**src/rtl/cpu_apb_master.sv**
```systemverilog
// Per-CPU APB master traffic generator: writes a pattern into a CPU-private window, reads it back, counts mismatches.
// Optional ACCESS-phase timeout is enabled with `define CPU_APB_TIMEOUT_EN.

package cpu_apb_master_pkg;

  typedef struct packed {
    logic [31:0] paddr;
    logic        pwrite;
    logic [31:0] pwdata;
    logic [3:0]  pstrb;
    logic [2:0]  pprot;
  } apb_req_t;

  typedef struct packed {
    logic [31:0] prdata;
    logic        pslverr;
  } apb_resp_t;

endpackage

module cpu_apb_master
  import cpu_apb_master_pkg::*;
#(
  parameter int unsigned NUM_TXN        = 16,
  parameter logic [31:0] BASE_ADDR      = 32'h0000_0000,
  parameter logic [31:0] CPU_STRIDE     = 32'h0001_0000,
  parameter int unsigned IDLE_CYCLES    = 1,
  parameter int unsigned TIMEOUT_CYCLES = 256
) (
  input  logic        clk,
  input  logic        rst,
  input  logic [31:0] cpu_index,
  output apb_req_t    o_apb_m_req,
  input  apb_resp_t   i_apb_m_resp,
  output logic        o_apb_m_psel,
  output logic        o_apb_m_penable,
  input  logic        i_apb_m_pready,
  output logic        o_done,
  output logic [15:0] o_err_count
);

  localparam int unsigned CNT_W = 16;
  localparam int unsigned GAP_W = 8;
  localparam logic [CNT_W-1:0] LAST_IDX = CNT_W'(NUM_TXN - 1);

  localparam logic [2:0] S_INIT   = 3'd0;
  localparam logic [2:0] S_GAP    = 3'd1;
  localparam logic [2:0] S_SETUP  = 3'd2;
  localparam logic [2:0] S_ACCESS = 3'd3;
  localparam logic [2:0] S_DONE   = 3'd4;

  logic [2:0]       state, state_n;
  logic [31:0]      win_base, win_base_n;
  logic [7:0]       idx8, idx8_n;
  logic [CNT_W-1:0] txn_idx, txn_idx_n;
  logic             rd_phase, rd_phase_n;
  logic [GAP_W-1:0] gap_cnt, gap_cnt_n;
  logic [15:0]      err_count_n;
  logic             done_n, psel_n, penable_n;
  apb_req_t         req_n;
  logic             err_inc, finish, abort;

  logic [31:0]      base_c;
  logic [31:0]      expected_c;
  logic             gap_exit_c;
  logic [CNT_W-1:0] adv_idx_c;
  logic             adv_rd_c, adv_done_c;

`ifdef CPU_APB_TIMEOUT_EN
  localparam int unsigned TO_W = (TIMEOUT_CYCLES > 1) ? $clog2(TIMEOUT_CYCLES) : 1;
  localparam logic [TO_W-1:0] TO_LAST = TO_W'(TIMEOUT_CYCLES - 1);
  logic [TO_W-1:0] to_cnt, to_cnt_n;
`else
  logic unused_timeout;
  assign unused_timeout = ^32'(TIMEOUT_CYCLES);
`endif

  // Request for transaction i in the given phase; reads carry no data or strobes.
  function automatic apb_req_t build_req(input logic rd, input logic [31:0] base,
                                         input logic [7:0] id8, input logic [CNT_W-1:0] i);
    apb_req_t r;
    r        = '0;
    r.paddr  = base + {14'd0, i, 2'b00};
    r.pwrite = ~rd;
    if (!rd) begin
      r.pwdata = {id8, 8'hA5, i};
      r.pstrb  = 4'hF;
    end
    return r;
  endfunction

  // Window base is taken straight from cpu_index while INIT latches it.
  assign base_c     = (state == S_INIT) ? (BASE_ADDR + cpu_index * CPU_STRIDE) : win_base;
  assign expected_c = {idx8, 8'hA5, txn_idx};
  assign gap_exit_c = ({24'd0, gap_cnt} + 32'd1) >= IDLE_CYCLES;

  // Index/phase after the current transaction retires.
  always_comb begin
    adv_idx_c  = txn_idx + 16'd1;
    adv_rd_c   = rd_phase;
    adv_done_c = 1'b0;
    if (txn_idx == LAST_IDX) begin
      adv_idx_c = '0;
      if (rd_phase) adv_done_c = 1'b1;
      else          adv_rd_c   = 1'b1;
    end
  end

  always_comb begin
    state_n    = state;
    win_base_n = win_base;
    idx8_n     = idx8;
    txn_idx_n  = txn_idx;
    rd_phase_n = rd_phase;
    gap_cnt_n  = gap_cnt;
    done_n     = o_done;
    psel_n     = o_apb_m_psel;
    penable_n  = o_apb_m_penable;
    req_n      = o_apb_m_req;
    err_inc    = 1'b0;
    finish     = 1'b0;
    abort      = 1'b0;
`ifdef CPU_APB_TIMEOUT_EN
    to_cnt_n   = to_cnt;
`endif

    case (state)
      S_INIT: begin
        win_base_n = base_c;
        idx8_n     = cpu_index[7:0];
        txn_idx_n  = '0;
        rd_phase_n = 1'b0;
        gap_cnt_n  = '0;
        if (IDLE_CYCLES == 0) begin
          state_n   = S_SETUP;
          psel_n    = 1'b1;
          penable_n = 1'b0;
          req_n     = build_req(1'b0, base_c, cpu_index[7:0], '0);
        end else begin
          state_n = S_GAP;
        end
      end

      S_GAP: begin
        if (gap_exit_c) begin
          state_n   = S_SETUP;
          gap_cnt_n = '0;
          psel_n    = 1'b1;
          penable_n = 1'b0;
          req_n     = build_req(rd_phase, win_base, idx8, txn_idx);
        end else begin
          gap_cnt_n = gap_cnt + 8'd1;
        end
      end

      S_SETUP: begin
        state_n   = S_ACCESS;
        penable_n = 1'b1;
`ifdef CPU_APB_TIMEOUT_EN
        to_cnt_n  = '0;
`endif
      end

      S_ACCESS: begin
        if (i_apb_m_pready) begin
          finish  = 1'b1;
          err_inc = rd_phase ? ((i_apb_m_resp.prdata != expected_c) || i_apb_m_resp.pslverr)
                             : i_apb_m_resp.pslverr;
        end
`ifdef CPU_APB_TIMEOUT_EN
        else if (to_cnt == TO_LAST) begin
          finish  = 1'b1;
          abort   = 1'b1;
          err_inc = 1'b1;
        end else begin
          to_cnt_n = to_cnt + TO_W'(1);
        end
`endif
        if (finish) begin
          txn_idx_n  = adv_idx_c;
          rd_phase_n = adv_rd_c;
          penable_n  = 1'b0;
          if (adv_done_c) begin
            state_n = S_DONE;
            done_n  = 1'b1;
            psel_n  = 1'b0;
          end else if ((IDLE_CYCLES == 0) && !abort) begin
            state_n = S_SETUP;
            psel_n  = 1'b1;
            req_n   = build_req(adv_rd_c, win_base, idx8, adv_idx_c);
          end else begin
            // An abandoned transfer always drops psel for at least one cycle.
            state_n   = S_GAP;
            gap_cnt_n = '0;
            psel_n    = 1'b0;
          end
        end
      end

      S_DONE: begin
        psel_n    = 1'b0;
        penable_n = 1'b0;
      end

      default: state_n = S_INIT;
    endcase

    err_count_n = (err_inc && (o_err_count != 16'hFFFF)) ? (o_err_count + 16'd1) : o_err_count;
  end

  always_ff @(posedge clk or posedge rst) begin
    if (rst) begin
      state           <= S_INIT;
      win_base        <= '0;
      idx8            <= '0;
      txn_idx         <= '0;
      rd_phase        <= 1'b0;
      gap_cnt         <= '0;
      o_done          <= 1'b0;
      o_err_count     <= '0;
      o_apb_m_psel    <= 1'b0;
      o_apb_m_penable <= 1'b0;
      o_apb_m_req     <= '0;
`ifdef CPU_APB_TIMEOUT_EN
      to_cnt          <= '0;
`endif
    end else begin
      state           <= state_n;
      win_base        <= win_base_n;
      idx8            <= idx8_n;
      txn_idx         <= txn_idx_n;
      rd_phase        <= rd_phase_n;
      gap_cnt         <= gap_cnt_n;
      o_done          <= done_n;
      o_err_count     <= err_count_n;
      o_apb_m_psel    <= psel_n;
      o_apb_m_penable <= penable_n;
      o_apb_m_req     <= req_n;
`ifdef CPU_APB_TIMEOUT_EN
      to_cnt          <= to_cnt_n;
`endif
    end
  end

endmodule

```
**config.mk**
```make
export PLATFORM = ihp-sg13g2
export DESIGN_NAME = cpu_apb_master
export DESIGN_NICKNAME = d
export VERILOG_FILES = /design/src/rtl/cpu_apb_master.sv
export SDC_FILE = /design/constraint.sdc
export NUM_CORES = 1
export LEC_CHECK = 0
export BUFFER_PORTS_ARGS = -buffer_cell sg13g2_buf_1
export CAP_MARGIN = 10
export CORE_MARGIN = 22
export CORE_UTILIZATION = 48
export DETAILED_ROUTE_END_ITERATION = 7
export PLACE_DENSITY = 0.8
export SLEW_MARGIN = 20
export SYNTH_ARGS = -nofsm -noshare
export SYNTH_HDL_FRONTEND = slang
export SYNTH_SLANG_ARGS = --single-unit
```
**constraint.sdc**
```tcl
create_clock -name clk -period 2.34 [get_ports clk]
set_clock_uncertainty 0.2 [all_clocks]
set_input_delay 0.117 -clock clk [delete_from_list [all_inputs] [get_ports clk]]
set_output_delay 0.117 -clock clk [all_outputs]
set_load 0.02 [all_outputs]
```
==> flow_summary.toml <==
[run_status]
status = "finished, violations left"
violations = "fanout limit"

[routing]
wire_per_inst_um = 29.68
viasPerCell = 6.147
drcViolationCount = 0
dr_total_vias = 4377
metal2Wirelength_mm = 11.84
wirelength_mm = 21.13
dr_wl_metal3_mm = 8.739
firstDrtPassIters = 4
ant_nets = 0
wl_metal4_um = 548
drtIter0Drc = 269

[global_routing]
busiest_layer = "Metal2"
grt_use_metal3_pct = 11.43
grt_max_degree = 17
grt_use_metal2_pct = 21.53
antenna_found_initial = 0
grt_pass1_wl_mm = 32.03
grt_usage_pct = 7.955
overflow = 0
grt_pass1_vias = 4332
metal4_usage_pct = 0.06281

[timing]
hold_viol_final = 0
setup_viol = 0
max_freq_mhz = 479.6
fin_ws_ns = 0.2551
finalMaxSlewViolations = 0
rsz0062_at_grt = "false"
drv_fanout = 1
worstMarginPinSlew_ns = 0.5307
setup-tns-final_ns = 0
max_slew_margin_pct = 78.84
fin_hold_ws_ns = 0.07832
fin_crit_ns = 2.085
finalCritPeriodShare_pct = 89.10

[cells_and_area]
instances_no_fill = 712
nNetsFinal = 780
finish.utilization_pct = 56.85
ff_latch_area_um2 = 5389
mostFrequentLayoutCells = "181 x buf_1, 110 x dfrbpq_1, 83 x nand2_1"
stdcell_area_um2 = 11760
drive_above_1_share_pct = 4.494
syn2layout_area_growth_pct = 17.54
n_antenna_cell = 0
nFillCells = 1063
multiInputGateArea_um2 = 3769
final_common_cell = "buf_1"

[critical_path]
crit_path_end_kind = "register"
startpoint_type = "register"
cp.required_ns = 2.30
worstSetupPathType = "reg -> reg"
cp_max_fo = 8
cp.arrival_ns = 2.05

[job]
max-cap-violations = 0

[power]
power.share.clock_pct = 23.0
peakVddDrop_v = 0.02062
p_seq_share_pct = 53.0
internal-power_mw = 4.932
powerDensity_nw_per_um2 = 571.4
p_sw_share_pct = 26.59
p_total_mw = 6.719
switchingPower_mw = 1.786
comb_power_share_pct = 24.1
leakage_nw = 636.6

[place]
place_hpwl_mm = 16.45
dp_cells = 675
port_buffers = 133
placed_area_um2 = 10710
dp_slack_ns = 0.2825
gp_congestion = 0.5674

[clocking]
clockRootBuffer = "buf_8"
clk_pin_slew_ns = 0.03
clock-sinks = 110
clock_latency_ns = 0.30
cts_max_level = 4
cts_inserted_buffers = 17
cts_resized = 0
tritoncts = "built"
cts_max_path_buffers = 2
cts_setup_buffers = 0
hold_buffers = 18

[yosys]
ys_seq_elements = 110
ys_seq_area_share_pct = 53.86
synth_warnings = 1
syn_inst = 542
avgSynthCellArea_um2 = 18.46
syn-cell-area_um2 = 10000
yosysUniqueCellTypes = 32

[floorplanning]
ios = 159
die_area_um2 = 35480
die_y_um = 188.4
rows = 38
die_w_um = 188.4
tap_cells = 0
coreArea_um2 = 20680
initial_core_util_pct = 48.37

[min_path]
hold_class = "reg -> reg"
[state kept, by name, indices dropped and copies added, names as in the netlist]
name / flops
rd_phase: 1
idx8: 7
win_base: 9
o_apb_m_req: 55
o_apb_m_penable: 1
state: 3
o_apb_m_psel: 1
o_done: 1
o_err_count: 16
txn_idx: 16
[cell usage after synthesis]
library cell | instances | share of area [%]
tielo | 1 | 0.073
or2_1 | 1 | 0.091
nand4_1 | 12 | 1.3
nor2b_1 | 2 | 0.18
o21ai_1 | 58 | 5.3
and4_1 | 3 | 0.44
mux2_2 | 1 | 0.20
a21oi_1 | 9 | 0.82
a22oi_1 | 1 | 0.11
xnor2_1 | 21 | 3.0
nand3_1 | 14 | 1.3
inv_1 | 18 | 0.98
dfrbpq_1 | 110 | 54
nor3_1 | 14 | 1.3
mux2_1 | 26 | 4.7
buf_2 | 7 | 0.63
nand2_1 | 83 | 6.0
a21o_1 | 9 | 1.1
buf_1 | 34 | 2.5
buf_4 | 12 | 1.7
nor2_1 | 21 | 1.5
buf_8 | 9 | 2.1
nor2_2 | 1 | 0.11
nand2b_1 | 4 | 0.36
and3_1 | 4 | 0.51
nand3b_1 | 2 | 0.25
nor4_1 | 15 | 1.6
a221oi_1 | 1 | 0.15
xor2_1 | 43 | 6.2
buf_16 | 1 | 0.45
nor4_2 | 4 | 0.87
nor3_2 | 1 | 0.16
[final cells by class]
class	count	share of cell area (%)
tie cells	9	0.5555
flip-flops and latches	110	45.83
inverters	18	0.8486
multi-input cells	350	32.05
clock buffers	17	6.372
repair buffers	206	14.26
clock inverters	2	0.09258
[routing by layer]
metal | share of wire, % | vias to the layer above
Metal1 | - | 2217
Metal2 | 56 | 2050
Metal3 | 41 | 110
Metal4 | 2.6 | 0
Metal5 | 0 | -
[cell families after synthesis]
| logic type | synth area share (%) |
|---|---|
| simple gates | 16.00 |
| flops | 53.86 |
| buf+inv | 8.397 |
| compound gates | 7.472 |
| xor+xnor | 9.285 |
| mux | 4.915 |
| other cells | 0.07254 |
[final timing paths]
| path | startpoint | end | slack (ns) | cells past startpoint |
|---|---|---|---|---|
| max | txn_idx[7] | o_err_count[6] | 0.26 | 7 |
| min | o_apb_m_req[68] | o_apb_m_req[68] | 0.08 | 2 |
| max reg2reg | txn_idx[7] | o_err_count[6] | 0.26 | 7 |
| min reg2reg | o_apb_m_req[68] | o_apb_m_req[68] | 0.08 | 2 |
| max in group asynchronous | rst | o_err_count[12] | 0.98 | 6 |
| min in group asynchronous | rst | state[2] | 0.25 | 3 |
[power by group through the flow]
stage / registers (mW) / logic, mW / clock network, mW
floorplan: 3.64 / 1.09 / 0
global placement: 3.55 / 1.54 / 0
detailed placement: 3.58 / 1.59 / 0
CTS: 3.56 / 1.62 / 1.56
global route: 3.60 / 1.78 / 1.62
finish: 3.56 / 1.62 / 1.54
[critical path, stage by stage (launching register included)]
cell and delay, ns:
dfrbpq_1 0.30, xor2_1 0.13, nor4_1 0.28, nand4_1 0.25, o21ai_1 0.35, buf_1 0.24, nor4_1 0.09, xor2_1 0.11
Power figures use the tool's default switching activity.
